<file path="src/rtl/scroll_engine_pkg.sv">
// Purpose: shared OLED geometry constants and scroll FSM state encodings.
// Latency: n/a (declarations only).
// Backpressure: n/a.
package scroll_engine_pkg;

    localparam int OLED_COLS       = 128;
    localparam int OLED_PAGES      = 8;
    localparam int SCROLL_WRAP_MAX = 1152;

    typedef enum logic [1:0] {
        ST_IDLE  = 2'b00,
        ST_RUN   = 2'b01,
        ST_PAUSE = 2'b10
    } scroll_state_t;

endpackage

</file>
<file path="src/rtl/scroll_engine_step_divider.sv">
// Purpose: step-period divider that counts while running, holds otherwise, clears on demand.
// Latency: tick is combinational from the count; the count updates one clock later.
// Backpressure: none; clr overrides run.
module step_divider #(
    parameter int DIV_W = 24,
    parameter int DIV   = 400_000
) (
    input  logic clk,
    input  logic rst,
    input  logic run,
    input  logic clr,
    output logic tick
);

    localparam logic [DIV_W-1:0] LP_LAST = DIV_W'(DIV - 1);

    logic [DIV_W-1:0] r_cnt;
    logic             w_last;

    assign w_last = (r_cnt == LP_LAST);
    assign tick   = run && w_last;

    // Count 0..DIV-1 while running, hold while stopped, clear wins over everything.
    always_ff @(posedge clk or posedge rst) begin
        if (rst) begin
            r_cnt <= '0;
        end else if (clr) begin
            r_cnt <= '0;
        end else if (run) begin
            r_cnt <= w_last ? '0 : r_cnt + DIV_W'(1);
        end
    end

endmodule

</file>
<file path="src/rtl/scroll_engine.sv">
// Purpose: horizontal scroll-offset generator with run/pause/idle, direction, step size and seek.
// Latency: col_all/row_all combinational from disp_*; offset/wrapped/state registered (1 clk).
// Backpressure: none; the displayed offset only changes on a frame boundary.
module scroll_engine
    import scroll_engine_pkg::*;
#(
    parameter int COL_W    = 11,
    parameter int WRAP_MAX = SCROLL_WRAP_MAX,
    parameter int DIV_W    = 24,
    parameter int DIV      = 400_000
) (
    input  logic             clk,
    input  logic             rst,
    input  logic [6:0]       disp_col,
    input  logic [2:0]       disp_row,
    input  logic             en,
    input  logic             dir,
    input  logic [1:0]       speed,
    input  logic             pause,
    input  logic             seek_valid,
    input  logic [COL_W-1:0] seek_offset,
    output logic [COL_W-1:0] col_all,
    output logic [2:0]       row_all,
    output logic [COL_W-1:0] offset,
    output logic             wrapped,
    output logic [1:0]       state
);

    // Arithmetic is one bit wider than the offset so sums above WRAP_MAX are never truncated.
    localparam logic [COL_W:0] LP_MAX      = (COL_W + 1)'(WRAP_MAX);
    localparam logic [COL_W:0] LP_M        = (COL_W + 1)'(WRAP_MAX + 1);
    localparam logic [6:0]     LP_LAST_COL = 7'(OLED_COLS - 1);
    localparam logic [2:0]     LP_LAST_ROW = 3'(OLED_PAGES - 1);

    scroll_state_t    r_state, w_state_nxt;
    logic [COL_W-1:0] r_offset, r_shown, w_step_off, w_seek_off;
    logic             r_wrapped, w_step_wrap, w_tick, w_frame_edge, w_run, w_clr;
    logic [6:0]       r_prev_col;
    logic [2:0]       r_prev_row;
    logic [COL_W:0]   w_s, w_ext, w_sum;

    // Divider runs only in RUN, freezes in PAUSE, restarts from 0 in IDLE or on seek.
    assign w_run = (r_state == ST_RUN);
    assign w_clr = (r_state == ST_IDLE) || seek_valid;

    step_divider #(
        .DIV_W (DIV_W),
        .DIV   (DIV)
    ) u_div (
        .clk  (clk),
        .rst  (rst),
        .run  (w_run),
        .clr  (w_clr),
        .tick (w_tick)
    );

    // State register.
    always_ff @(posedge clk or posedge rst) begin
        if (rst) begin
            r_state <= ST_IDLE;
        end else begin
            r_state <= w_state_nxt;
        end
    end

    // Next state: dropping en always returns to IDLE, even with a pause pulse present.
    always_comb begin
        w_state_nxt = r_state;
        case (r_state)
            ST_IDLE:  if (en) w_state_nxt = ST_RUN;
            ST_RUN:   if (!en) w_state_nxt = ST_IDLE; else if (pause) w_state_nxt = ST_PAUSE;
            ST_PAUSE: if (!en) w_state_nxt = ST_IDLE; else if (pause) w_state_nxt = ST_RUN;
            default:  w_state_nxt = ST_IDLE;
        endcase
    end

    assign w_s   = (COL_W + 1)'(1) << speed;
    assign w_ext = {1'b0, r_offset};

    // Candidate next offset for a step, wrapping around the 0..WRAP_MAX ring.
    always_comb begin
        w_sum       = '0;
        w_step_wrap = 1'b0;
        w_step_off  = r_offset;
        if (!dir) begin
            w_sum = w_ext + w_s;
            if (w_sum > LP_MAX) begin
                w_step_wrap = 1'b1;
                w_sum       = w_sum - LP_M;
            end
        end else if (w_ext >= w_s) begin
            w_sum = w_ext - w_s;
        end else begin
            w_step_wrap = 1'b1;
            w_sum       = w_ext + LP_M - w_s;
        end
        w_step_off = w_sum[COL_W-1:0];
    end

    assign w_seek_off = ({1'b0, seek_offset} > LP_MAX) ? LP_MAX[COL_W-1:0] : seek_offset;

    // Working offset: seek beats a coincident step, which is then dropped with no wrap pulse.
    always_ff @(posedge clk or posedge rst) begin
        if (rst) begin
            r_offset  <= '0;
            r_wrapped <= 1'b0;
        end else if (seek_valid) begin
            r_offset  <= w_seek_off;
            r_wrapped <= 1'b0;
        end else if (w_tick) begin
            r_offset  <= w_step_off;
            r_wrapped <= w_step_wrap;
        end else begin
            r_wrapped <= 1'b0;
        end
    end

    assign w_frame_edge = (r_prev_row == LP_LAST_ROW && r_prev_col == LP_LAST_COL) &&
                          !(disp_row == LP_LAST_ROW && disp_col == LP_LAST_COL);

    // Latch the working offset into the shown offset once per frame so no frame is torn.
    always_ff @(posedge clk or posedge rst) begin
        if (rst) begin
            r_prev_col <= '0;
            r_prev_row <= '0;
            r_shown    <= '0;
        end else begin
            r_prev_col <= disp_col;
            r_prev_row <= disp_row;
            if (w_frame_edge) r_shown <= r_offset;
        end
    end

    assign col_all = COL_W'(disp_col) + r_shown;
    assign row_all = disp_row;
    assign offset  = r_offset;
    assign wrapped = r_wrapped;
    assign state   = r_state;

endmodule

</file>
<file path="config.mk">
export PLATFORM = asap7
export DESIGN_NAME = scroll_engine
export DESIGN_NICKNAME = d
export VERILOG_FILES = /design/src/rtl/scroll_engine_pkg.sv /design/src/rtl/scroll_engine_step_divider.sv /design/src/rtl/scroll_engine.sv
export SDC_FILE = /design/constraint.sdc
export NUM_CORES = 1
export LEC_CHECK = 0
export BUFFER_PORTS_ARGS = -buffer_cell BUFx2_ASAP7_75t_R
export CAP_MARGIN = 20
export CORE_UTILIZATION = 54
export CORNER = TC
export CTS_CLUSTER_DIAMETER = 10
export DETAILED_ROUTE_END_ITERATION = 16
export PLACE_DENSITY = 0.76
export SYNTH_ARGS = -nofsm -noshare
export SYNTH_HDL_FRONTEND = slang
export SYNTH_SLANG_ARGS = --single-unit
</file>
<file path="constraint.sdc">
# times in ps, capacitances in fF
create_clock -name clk -period 377 [get_ports clk]
set_input_delay 37.7 -clock clk [delete_from_list [all_inputs] [get_ports clk]]
set_output_delay 37.7 -clock clk [all_outputs]
set_load 1 [all_outputs]
</file>
=== After elaboration in Yosys (flattened, before gate mapping) ===
Index checks and enable logic that the tools add are counted.

* Word-level logic and storage cells: 58
* Register bits after elaboration: 59
* Input port bits: 29
* Output and inout bits: 28

* Mux-type cells: 20
* Equal/unequal tests: 10
* Shift-type cells: 1
* Add/subtract/negate cells: 7
* $lt $le $gt $ge: 3
* Reduce and logical (&&, ||, !) cells: 10

{| class="wikitable"
|+ Operator list
! kind !! count
|-
| $mux 24 || 3
|-
| $mux 11 || 6
|-
| $add 24x1->24 const B || 1
|-
| $eq 24x19->1 const B || 1
|-
| $sub 11x11->11 || 2
|-
| $eq 7x7->1 const B || 2
|-
| $add 11x12->12 || 1
|-
| $ge 11x12->1 || 1
|-
| $gt 12x11->1 const B || 1
|-
| $shl 1x2->12 const A || 1
|-
| $add 11x11->11 const B || 1
|-
| $add 7x11->11 || 1
|-
| $gt 11x11->1 const B || 1
|-
| $sub 11x11->11 const B || 1
|-
| $mux 2 || 5
|-
| $eq 3x3->1 const B || 2
|-
| $ne 3x3->1 const B || 2
|-
| $pmux 2 s3 || 1
|-
| $mux 1 || 5
|-
| $logic_and 1x1->1 || 4
|-
| $reduce_bool 2->1 || 2
|-
| $reduce_and 3->1 || 1
|-
| $eq 2x1->1 const B || 1
|-
| $eq 2x2->1 const B || 1
|-
| 4 further kinds || 4
|}

=== Longest topological paths before layout ===
Gate-level depths: netlist of run 1.

* Depth in word-level cells: 7
* Mapped depth: 14
* Mapped depth without buffers: 13

=== Hierarchy ===
From an unflattened synthesis of run 1, not the netlist that was laid out.

* Cell total of the unflattened synthesis: 472
* Area total of the unflattened synthesis: 64.342 µm²

{| class="wikitable"
|+ Modules (own cells, without submodules)
! module !! instances !! area each (µm²) !! sequential area each (µm²) !! cells each
|-
| scroll_engine || 1 || 45.446 || 13.268 || 349
|-
| step_divider || 1 || 18.896 || 9.098 || 123
|}

=== Least setup slack after synthesis of run 1 ===
Ideal clock, no wire load.

* Path kind: register -> register
* Start: register r_offset[2], in the netlist offset[2]
* End: register r_offset[6], in the netlist offset[6]
* Data arrival time: 399.2 ps
* Path slack: -50.6 ps
* Stages on the path, launching flop included: 13
* Required time: 348.6 ps
* Cell sequence: DFFASRHQNx1 -> BUFx2 -> INVx1 -> XNOR2x2 -> FAx1 -> INVx1 -> AND2x2 -> OR4x1 -> OA21x2 -> AND5x1 -> OR4x1 -> AO21x1 -> AOI22x1

* Word-level cells in the longest chain between the ends: 6
* Elaborated cells between the ends (all ways): 12

{| class="wikitable"
|+ RTL lines
! item !! line !! source
|-
| start: declaration || scroll_engine.sv:36 || <nowiki>logic [COL_W-1:0] r_offset, r_shown, w_step_off, w_seek_off;</nowiki>
|-
| start signal: assignment || scroll_engine.sv:108 || <nowiki>r_offset <= w_seek_off;</nowiki>
|-
| start signal: assignment || scroll_engine.sv:111 || <nowiki>r_offset <= w_step_off;</nowiki>
|-
| $add 11x12->12 / $add 11x11->11 (equally long branches) || scroll_engine.sv:86, scroll_engine.sv:95 ||
|-
| $sub 11x11->11, or another cell as far along || scroll_engine.sv:89 || <nowiki>w_sum = w_sum - LP_M;</nowiki>
|-
| $mux 11, on equally long branches || scroll_engine.sv:87, scroll_engine.sv:91 ||
|-
| $mux 11 * || scroll_engine.sv:85 || <nowiki>if (!dir) begin</nowiki>
|-
| $mux 11 * || scroll_engine.sv:110 || <nowiki>end else if (w_tick) begin</nowiki>
|-
| $mux 11 * || scroll_engine.sv:107 || <nowiki>end else if (seek_valid) begin</nowiki>
|}

Every way passes the cells marked *; elsewhere a longest branch is shown, timed or not. The select of a mux whose other input is x is not followed.
A chain may end at the register's enable or synchronous reset.

=== Worst setup path after layout of run 1 ===
* Start: register r_shown[0]
* End: output port col_all[10]

* Word-level cells in the longest chain between the ends: 1

{| class="wikitable"
|+ RTL lines
! item !! line !! source
|-
| start: declaration || scroll_engine.sv:36 ||
|-
| start signal: assignment || scroll_engine.sv:130 || <nowiki>if (w_frame_edge) r_shown <= r_offset;</nowiki>
|-
| $add 7x11->11 || scroll_engine.sv:134 || <nowiki>assign col_all = COL_W'(disp_col) + r_shown;</nowiki>
|-
| end: declaration || scroll_engine.sv:22 || <nowiki>output logic [COL_W-1:0] col_all,</nowiki>
|}

Every way passes these cells.

==> results.md, run 1 <==
* Status: finished, violations left
* Failing checks: setup timing
* Async set-reset flop share out of synthesis at 100%
* Footprint of the multi-input gates at 39.4 um2
* M4 wire length at 129 um
* Die area at around 170 um2
* WP data required at roughly 340 ps
* Max Root-Sink Buffers at 2
* Final net count at about 740
* Ys flop type: DFFASRHQNx1
* Synth cell types at 35
* Top cells by count, synth: 59 x DFFASRHQNx1, 44 x INVx1, 34 x OR3x1
* H-Tree Depth at 3
* Die Span Y at roughly 13 um
* Largest net degree at the start of global routing at 60
* CTS sink count at 59
* VDD IR max at around 4.1 mV
* Drt first-iter violations at 138
* Clk Latency, worst-skew pair at between 60 and 70 ps
* Share of cells above drive strength 1 at 45.0%
* Clock root cell: BUFx4
* IO buf count at between 50 and 60
* Synth Register Bits at just under 60
* Ys Warns at 1
* Drt pass-1 iters at 3
* Vias per cell at ~7.0
* Die width at 13.0 um
* N_diodes at 0
* Rel. slew slack at 16.4%
* Most numerous cell in the Yosys netlist: DFFASRHQNx1
* Startpoint types: register
* M2 Routed Length at ~510 um
* Drt total wl at roughly 1500 um
* Hold Crit Class: in2reg
* Synth top area share at 34.3%
* Final min period at 497 ps
* Mapped cell area at around 65 um2
* GRT Resource Usage Total at 11.0%
* Worst R2R Start: u_div.r_cnt[4]
* Drt drc at 0
* Placed instance area at roughly 79 um2
* Crit-path max FO at 3
* GPL Wtd Cong at 0.536
* Tcrit/Tclk final at 132%
* Wire per inst at about 1.9 um
* P per Cell Area at approximately 6000 nW/um2
* Worst reg-to-reg path cell count at 9
* Clock slew at reported path FFs at 21 ps
* Setup_tns at -500 ps
* Switch Pwr at around 0.19 mW
* Largest cells by area after synthesis: DFFASRHQNx1 34%, XNOR2x2 7.1%, OA21x2 5.0%
* First-pass GRT wire length at between 2000 and 2500 um
* Critical-path top delay cell: DFFASRHQNx1
* Core Rows at 40
* GRT overflow at 0
* Worst slack, placed at -55.3 ps
* Internal power at about 0.33 mW
* Worst Tran Pin Value at 267 ps
* Number of global-route vias before repair at roughly 5,100
* R2R Setup Slk at -16 ps
* CTS buffer count at 9
* Final Hold Violating Endpoints at 0
* Slowest stage delay, CP at 62 ps
* Initial Util at 55.1%
* Final setup fails at 9
* Ports at 57
* Worst setup EP type: output pin
* Routed Antenna Nets at 0
* Comb power frac at ~47%
* Sequential area share after synthesis at 34.3%
* Final HPWL DP at between 1000 and 1500 um
* Fin. max-slew vios at 0
* Critical path class: reg2out
* Area leader, netlist: DFFASRHQNx1
* Reg power frac at 27.8%
* Most frequent cell on the critical path: MAJx2
* Syn avg cell area at between 0.1 and 0.15 um2
* Clock skew at 5.10 ps
* Max-cap violations at 0
* CTS tree: built
* DR WL M3 at just over 800 um
* Filler cells at 620
* Worst setup path endpoint: col_all[10]
* Cells after Synth at 486
* Cells along the critical path: INVx1 -> AND2x2 -> FAx1 -> MAJx2 -> MAJx2 -> MAJx2 -> AO21x1 -> OAI21x1 -> FAx1 -> OR3x1 -> NOR2x1 -> XNOR2x2 -> BUFx3
* Post-layout worst setup margin at -120 ps
* Reg area at ~22 um2
* Vias at 5,448
* FF-to-FF End: u_div.r_cnt[22]
* Hold_ws at between 10 and 15 ps
* Leakage at 67.7 nW
* RSZ-0062 raised after global routing: true
* Post-route cell area at ~85 um2
* Arrival @ worst endpoint at ~460 ps
* CORE AREA at around 120 um2
* Switching Share at 36.9%
* Worst Setup SP: r_shown[0]
* Area grow syn2layout at 29.6%
* Fmax at just over 2000 MHz
* Power share of the clock group at 25.0%
worst min-delay path by stage:
stage,from,endpoint,slack (ps),depth (start not counted)
after floorplan,disp_col[0],r_prev_col[0],27,0
after global placement,disp_row[1],r_prev_row[1],46,1
after detailed placement,disp_row[1],r_prev_row[1],46,1
after CTS,seek_offset[6],offset[6],0.8,3
after global routing,en,state[1],9,3
final,en,state[1],13,3
power groups by stage:
stage	clock network (mW)	logic, mW	registers (mW)
after floorplan	0	0.168	0.146
after global placement	0	0.223	0.148
after detailed placement	0	0.226	0.148
after CTS	0.131	0.232	0.145
after global routing	0.138	0.254	0.145
final	0.130	0.245	0.144
registers in the layout, indices dropped and copies added (netlist names):
name	flops
wrapped	1
offset	11
r_prev_col	7
r_shown	11
u_div.r_cnt	24
r_prev_row	3
state	2
layout by cell type (no fill, tap or decap), types with 3 or more instances in the layout:
cell and count:
NOR2x1 13, BUFx3 99, OAI21x1 17, OA21x2 32
BUFx6f 4, AND5x1 4, MAJx2 7, NAND2x1 33
AO22x1 3, XNOR2x2 29, AOI21x1 9, XOR2x2 9
DFFASRHQNx1 59, AND3x1 21, OR3x1 34, FAx1 6
AOI22x1 3, AND2x2 22, AO32x1 8, BUFx4 9
AND4x1 12, OA211x2 7, AO21x1 30, BUFx2 70
OR4x1 20, AOI211x1 3, OR2x2 11, TIEHIx1 59
INVx1 41, OR5x1 5, INVx2 4
per-stage QoR:
stage               instances  utilization (%)  total power [mW]
floorplan                 544                -             0.314
global placement          731             67.1             0.371
detailed placement        731             67.1             0.373
CTS                       770             70.1             0.508
global route              783             71.4             0.537
finish                    783             71.4             0.519
critical path: cells and delay by family, from the launching register on:
| family | cells | cell delay, ps |
|---|---|---|
| compound gates | 2 | 36 |
| xor+xnor | 1 | 36 |
| fa+ha+maj | 5 | 147 |
| buf+inv | 2 | 34 |
| flops | 1 | 62 |
| simple gates | 3 | 82 |
timing repair:
action | CTS | global route
pin swaps | 18 | 28
hold endpoints to repair | 13 | 1
resized for setup | 7 | 6
setup endpoints to repair | 14 | 16
hold buffers | 19 | 1
setup buffers | 7 | 12
cell type report:
class                      instances  area share (%)
timing repair buffer             172            16.9
clock buffer                      12            1.59
multi-input combinational        354            46.7
sequential                        59            26.5
tie                               59            3.05
tap                               80            2.76
clock inverter                     2           0.173
inverter                          45            2.40
routing by layer:
| layer | share of wire (%) | up-vias | global-route usage, % |
|---|---|---|---|
| M1 | - | 2064 | - |
| M2 | 34 | 2994 | 23.9 |
| M3 | 55 | 342 | 24.8 |
| M4 | 8.7 | 48 | 2.25 |
| M5 | 2.0 | 0 | 2.57 |
| M6 | 0 | 0 | 0 |
| M7 | 0 | - | 0 |
logic make-up after synthesis:
kind of cell | count (synthesis) | synth area share [%]
other | 1 | 0.0671
XOR/XNOR | 39 | 9.61
AND/OR/NAND/NOR | 183 | 26.1
buffers and inverters | 72 | 6.06
adder cells (fa/ha/maj) | 13 | 3.29
AO/OA/AOI/OAI | 119 | 20.6
flip-flops | 59 | 34.3
Power figures use the tool's default switching activity.
==> run 2: changes to the inputs <==
Settings changed: CORE_UTILIZATION 54 to 55, CTS_BUF_LIST set to BUFx2_ASAP7_75t_R, PLACE_DENSITY 0.76 to 0.77.
==> run 2 against run 1 <==
The run still ends with setup timing unresolved. Total power is 6.1% lower. Sequential share of layout area is 0.31 points higher. Via count is 0.39% lower. Critical path type unchanged.
==> results.md, run 2 (same netlist as run 1, synthesis figures left out) <==
* Routed Antenna Nets at 0 (unchanged)
* GRT overflow at 0 (unchanged)
* Vias at 5,427 (-0.39%)
* Hold_ws at 7.34 ps (-5.43 ps)
* WP data required at 339 ps (about the same)
* P per Cell Area at 5830 nW/um2 (-5.0%)
* Rel. slew slack at 18.0% (+1.5 points)
* Area grow syn2layout at 28.1%
* IO buf count at 56 (unchanged)
* Largest net degree at the start of global routing at 60 (unchanged)
* Crit-path max FO at 3 (unchanged)
* Die area at 166 um2 (-1.5%)
* Number of global-route vias before repair at 4,992 (-2.0%)
* Commonest non-fill, non-tap cell in the layout: BUFx3
* Die Span Y at 12.9 um (-0.77%)
* Worst reg-to-reg path cell count at 9 (unchanged)
* Share of cells above drive strength 1 at 44.6% (-0.39 points)
* Clock slew at reported path FFs at 33 ps (+12 ps)
* Leakage at 66.2 nW (-2.2%)
* CTS sink count at 59 (unchanged)
* Critical path class: reg2out
* Ports at 57 (unchanged)
* Worst slack, placed at -52.9 ps (+2.47 ps)
* CORE AREA at 117 um2 (-0.99%)
* Final setup fails at 15 (+6)
* Worst setup EP type: output pin
* Drt total wl at 1480 um (-0.67%)
* Drt first-iter violations at 156 (+13%)
* GRT Resource Usage Total at 10.9% (-0.15 points)
* Max Root-Sink Buffers at 2 (unchanged)
* FF-to-FF End: u_div.r_cnt[22]
* Switch Pwr at 0.198 mW (+3.3%)
* Top reg by flops: u_div.r_cnt
* Post-route cell area at 83.5 um2 (-1.2%)
* Drt drc at 0 (unchanged)
* Max-cap violations at 0 (unchanged)
* Placed instance area at 78.7 um2 (-0.95%)
* Most frequent cells in the layout: 91 x BUFx3, 80 x BUFx2, 59 x DFFASRHQNx1, 59 x TIEHIx1, 41 x INVx1
* M2 Routed Length at 503 um (-1.8%)
* GPL Wtd Cong at 0.553 (+3.2%)
* Drt pass-1 iters at 4 (+1)
* CTS buffer count at 9 (unchanged)
* Clock skew at 6.24 ps (+1.14 ps)
* Worst setup path endpoint: col_all[10]
* Fmax at 2000 MHz (-0.77%)
* Final min period at 501 ps (+3.83 ps)
* Tcrit/Tclk final at 133% (+1.0 points)
* Comb power frac at 49.1% (+1.9 points)
* Clock root cell: BUFx2
* Failing checks: setup timing
* RSZ-0062 raised after global routing: true
* Reg power frac at 29.6% (+1.8 points)
* Internal power at 0.289 mW (-12%)
* Switching Share at 40.6% (+3.7 points)
* CTS tree: built
* VDD IR max at 3.18 mV (-23%)
* Max reg flops at 24 (unchanged)
* Hold Crit Class: in2reg
* Final net count at 728 (-0.95%)
* Worst Tran Pin Value at 262 ps (-4.91 ps)
* N_diodes at 0 (unchanged)
* Post-layout worst setup margin at -124 ps (-3.83 ps)
* Setup_tns at -607 ps (-107 ps)
* Wire per inst at 1.90 um (about the same)
* Clk Latency, worst-skew pair at 64 ps (about the same)
* Worst R2R Start: u_div.r_cnt[4]
* Fin. max-slew vios at 0 (unchanged)
* Startpoint types: register
* Final HPWL DP at 1100 um (-2.6%)
* Final Hold Violating Endpoints at 0 (unchanged)
* Worst Setup SP: r_shown[0]
* Arrival @ worst endpoint at 463 ps (+4 ps)
* First-pass GRT wire length at 2350 um (-2.1%)
* Power share of the clock group at 21.3% (-3.7 points)
* Core Rows at 40 (unchanged)
* DR WL M3 at 779 um (-4.4%)
* M4 wire length at 155 um (+20%)
* Vias per cell at 6.98 (+0.25%)
* Status: finished, violations left
* Hold Crit Depth at 3 (unchanged)
* Initial Util at 55.6% (+0.55 points)
* Power, Total at 0.487 mW (-6.1%)
* R2R Setup Slk at -30 ps (-14 ps)
* Die width at 12.9 um (-0.77%)
* H-Tree Depth at 3 (unchanged)
run 2: cell count changes in the layout (fill, tap and decap cells not counted), sizes merged:
cell and delta:
BUF -9, INV +4
run 2: per-layer routing:
layer / up-vias / GRT usage [%] / part of all wire (%)
M6: 0 / 0 / 0
M1: 2051 / - / -
M2: 2965 / 24.0 / 34
M4: 56 / 2.65 / 10
M3: 355 / 23.9 / 53
M7: - / 0 / 0
M5: 0 / 2.26 / 2.7
run 2: critical path, cell delays in order, from the launching register on:
cell	delay [ps]
DFFASRHQNx1	66
INVx1	17
AND2x2	25
FAx1	24
MAJx2	35
MAJx2	30
MAJx2	28
AO21x1	26
OAI21x1	12
FAx1	27
OR3x1	42
NOR2x1	15
XNOR2x2	36
BUFx3	18
run 2: area by class of cell:
| type | instances | area [um2] |
|---|---|---|
| Clock buffer | 10 | 0.729 |
| Clock inverter | 6 | 0.408 |
| Fill cell | 592 | 33.7 |
| Inverter | 45 | 2.03 |
| Multi-Input combinational cell | 354 | 39.4 |
| Sequential cell | 59 | 22.4 |
| Tap cell | 80 | 2.33 |
| Tie cell | 59 | 2.58 |
| Timing Repair Buffer | 165 | 13.6 |
run 2: timing repair:
action / CTS / global route
pin swaps: 19 / 22
resized for setup: 9 / 4
setup endpoints to repair: 19 / 22
hold buffers: 20 / 0
setup buffers: 5 / 14
hold endpoints to repair: 14 / 0
run 2: metrics by stage:
step	std cells	utilization, %
floorplan	544	-
global placement	723	67.2
detailed placement	723	67.2
CTS	764	70.0
global route	778	71.3
finish	778	71.3
run 2: power groups by stage:
stage	Combinational (mW)	Clock (mW)	Sequential (mW)
floorplan	0.168	0	0.146
detailed placement	0.222	0	0.148
global placement	0.219	0	0.148
global route	0.249	0.111	0.145
finish	0.239	0.104	0.144
CTS	0.229	0.105	0.144
run 2: worst min path at each step:
stage / startpoint / slack (ps) / endpoint
2_1_floorplan: disp_col[0] / 27 / r_prev_col[0]
3_3_place_gp: disp_row[1] / 45 / r_prev_row[1]
3_5_place_dp: disp_row[0] / 46 / r_prev_row[0]
4_1_cts: disp_row[1] / 5 / r_prev_row[1]
5_1_grt: en / 0.8 / state[1]
6_report: disp_row[2] / 7 / r_prev_row[2]
==> run 3: changes to the inputs <==
==> constraint.sdc (replaced) <==
# times in ps, capacitances in fF
create_clock -name clk -period 377 [get_ports clk]
set_input_delay 56.55 -clock clk [delete_from_list [all_inputs] [get_ports clk]]
set_output_delay 56.55 -clock clk [all_outputs]
set_load 1 [all_outputs]
==> run 3 against run 2 <==
The flow still finishes with violations (setup timing). Clock power down 4%. Non-clock buffer count decreased by 12. Worst setup slack got worse by 20 ps. Combinational power is essentially flat. Total power down 0.98%. Sequential power about the same. Global-route usage decreased by 0.072 points. Flip-flop and latch count unchanged.
==> results.md, run 3 (same netlist as run 1, synthesis figures left out) <==
* Final Hold Violating Endpoints at 0 (unchanged)
* Final HPWL DP at 1110 um (+1.1%)
* Die Span Y at 12.9 um (unchanged)
* Max reg flops at 24 (unchanged)
* Fin. max-slew vios at 0 (unchanged)
* Arrival @ worst endpoint at 464 ps (about the same)
* Drt pass-1 iters at 4 (unchanged)
* Ports at 57 (unchanged)
* Critical-path top delay cell: DFFASRHQNx1
* Worst Tran Pin Value at 260 ps (-2.59 ps)
* FF-to-FF End: u_div.r_cnt[22]
* Hold Crit Class: in2reg
* Number of global-route vias before repair at 5,012 (+0.40%)
* Final min period at 521 ps (+19.5 ps)
* Drt drc at 0 (unchanged)
* Dpl cells at 732 (+1.2%)
* Rel. slew slack at 18.8% (+0.81 points)
* Commonest non-fill, non-tap cell in the layout: BUFx3
* Largest net degree at the start of global routing at 60 (unchanged)
* WP data required at 320 ps (-19 ps)
* Drt total wl at 1430 um (-3.2%)
* CTS tree: built
* Cells along the critical path: INVx1 -> AND2x2 -> FAx1 -> MAJx2 -> MAJx2 -> MAJx2 -> AO21x1 -> OAI21x1 -> FAx1 -> OR3x1 -> NOR2x1 -> XNOR2x2 -> BUFx3
* CTS buffer count at 9 (unchanged)
* Clock slew at reported path FFs at 33 ps (about the same)
* VDD IR max at 3.52 mV (+11%)
* Tcrit/Tclk final at 138% (+5.2 points)
* Area grow syn2layout at 26.8%
* Leakage at 65.6 nW (-0.95%)
* GRT overflow at 0 (unchanged)
* Clk Latency, worst-skew pair at 64 ps (about the same)
* Clock root cell: BUFx2
* Failing checks: setup timing
* R2R Setup Slk at -23 ps (+8 ps)
* IO buf count at 56 (unchanged)
* Die width at 12.9 um (unchanged)
* Top reg by flops: u_div.r_cnt
* H-Tree Depth at 3 (unchanged)
* Post-layout worst setup margin at -144 ps (-19.5 ps)
* Slowest stage delay, CP at 66 ps (about the same)
* First-pass GRT wire length at 2330 um (-0.77%)
* N_diodes at 0 (unchanged)
* Vias per cell at 7.00 (+0.31%)
* Worst setup EP type: output pin
* Most frequent cell on the critical path: MAJx2
* Die area at 166 um2 (unchanged)
* Crit-path max FO at 3 (unchanged)
* Final setup fails at 18 (+3)
* CTS sink count at 59 (unchanged)
* Initial Util at 55.6% (unchanged)
* Routed Antenna Nets at 0 (unchanged)
* Worst setup path endpoint: col_all[10]
* Share of cells above drive strength 1 at 43.6% (-0.97 points)
* Post-route insts no fill at 766 (-1.5%)
* CORE AREA at 117 um2 (unchanged)
* Critical path class: reg2out
* Wire per inst at 1.87 um (-1.7%)
* Filler cells at 598 (+1.0%)
* Worst R2R Start: u_div.r_cnt[4]
* Clock skew at 6.71 ps (+0.469 ps)
* Vias at 5,360 (-1.2%)
* P per Cell Area at 5840 nW/um2 (about the same)
* Core Rows at 40 (unchanged)
* GPL Wtd Cong at 0.552 (about the same)
* RSZ-0062 raised after global routing: true
* Startpoint types: register
* GRT Resource Usage Total at 10.8% (-0.072 points)
* Hold Path Origin: en
* Final net count at 716 (-1.6%)
* Max-cap violations at 0 (unchanged)
* Worst Setup SP: r_shown[0]
* Fmax at 1920 MHz (-3.7%)
* Drt first-iter violations at 110 (-29%)
* Worst reg-to-reg path cell count at 9 (unchanged)
* Most frequent cells in the layout: 96 x BUFx3, 62 x BUFx2, 59 x DFFASRHQNx1, 59 x TIEHIx1, 41 x INVx1
* Setup_tns at -681 ps (-73.3 ps)
* Status: finished, violations left
* Max Root-Sink Buffers at 2 (unchanged)
## run 3: stage by stage
stage	setup slack [ps]	hold slack [ps]	total power, mW	instance area (um2)	util [%]
CTS	-145	5.14	0.480	82.1	70.0
finish	-144	8.12	0.482	82.7	70.5
global route	-164	1.06	0.502	82.7	70.5
detailed placement	-73.5	64.4	0.375	79.6	67.9
floorplan	-54.7	46.2	0.314	68.2	-
global placement	-66.0	64.3	0.372	79.6	67.9
## run 3: what timing repair did
action,4_1_cts,5_1_grt
setup endpoints to repair,18,24
gates resized for setup,13,3
pin swaps,27,18
hold buffers,6,0
hold endpoints to repair,6,0
setup buffers,9,7
## run 3: worst min-delay path by stage
stage | end | cells past startpoint
after floorplan | r_prev_col[0] | 0
after global placement | r_prev_row[1] | 1
after detailed placement | r_prev_row[1] | 1
after CTS | state[0] | 2
after global routing | state[0] | 2
final | state[0] | 2
## run 3: cell type report
type	instances	area [um2]	area share, %
multi-input cells	354	39.4	47.6
flip-flops and latches	59	22.4	27.1
repair buffers	153	12.8	15.5
tie cells	59	2.58	3.12
well taps	80	2.33	2.82
inverters	45	2.06	2.49
clock buffers	9	0.656	0.794
clock inverters	7	0.452	0.547
## run 3: layer usage
layer	share of wire, %	vias to the layer above	global-route usage, %	wire length [um]
M1	-	2028	-	-
M2	34	2928	23.8	489
M3	53	351	23.5	756
M4	10	53	2.81	147
M5	2.6	0	2.36	37
M6	0	0	0	0
M7	0	-	0	0
## run 3: report_power, final
group | switching (mW) | total (mW) | internal [mW]
combinational | 0.114 | 0.238 | 0.124
sequential | 0.0102 | 0.144 | 0.134
clock | 0.0708 | 0.100 | 0.0295
## run 3: critical path, delay by kind of cell, from the launching register on
kind	cells	cell delay (ps)
compound gates	2	37
fa+ha+maj	5	144
flops	1	66
simple gates	3	83
xor+xnor	1	36
buf+inv	2	34
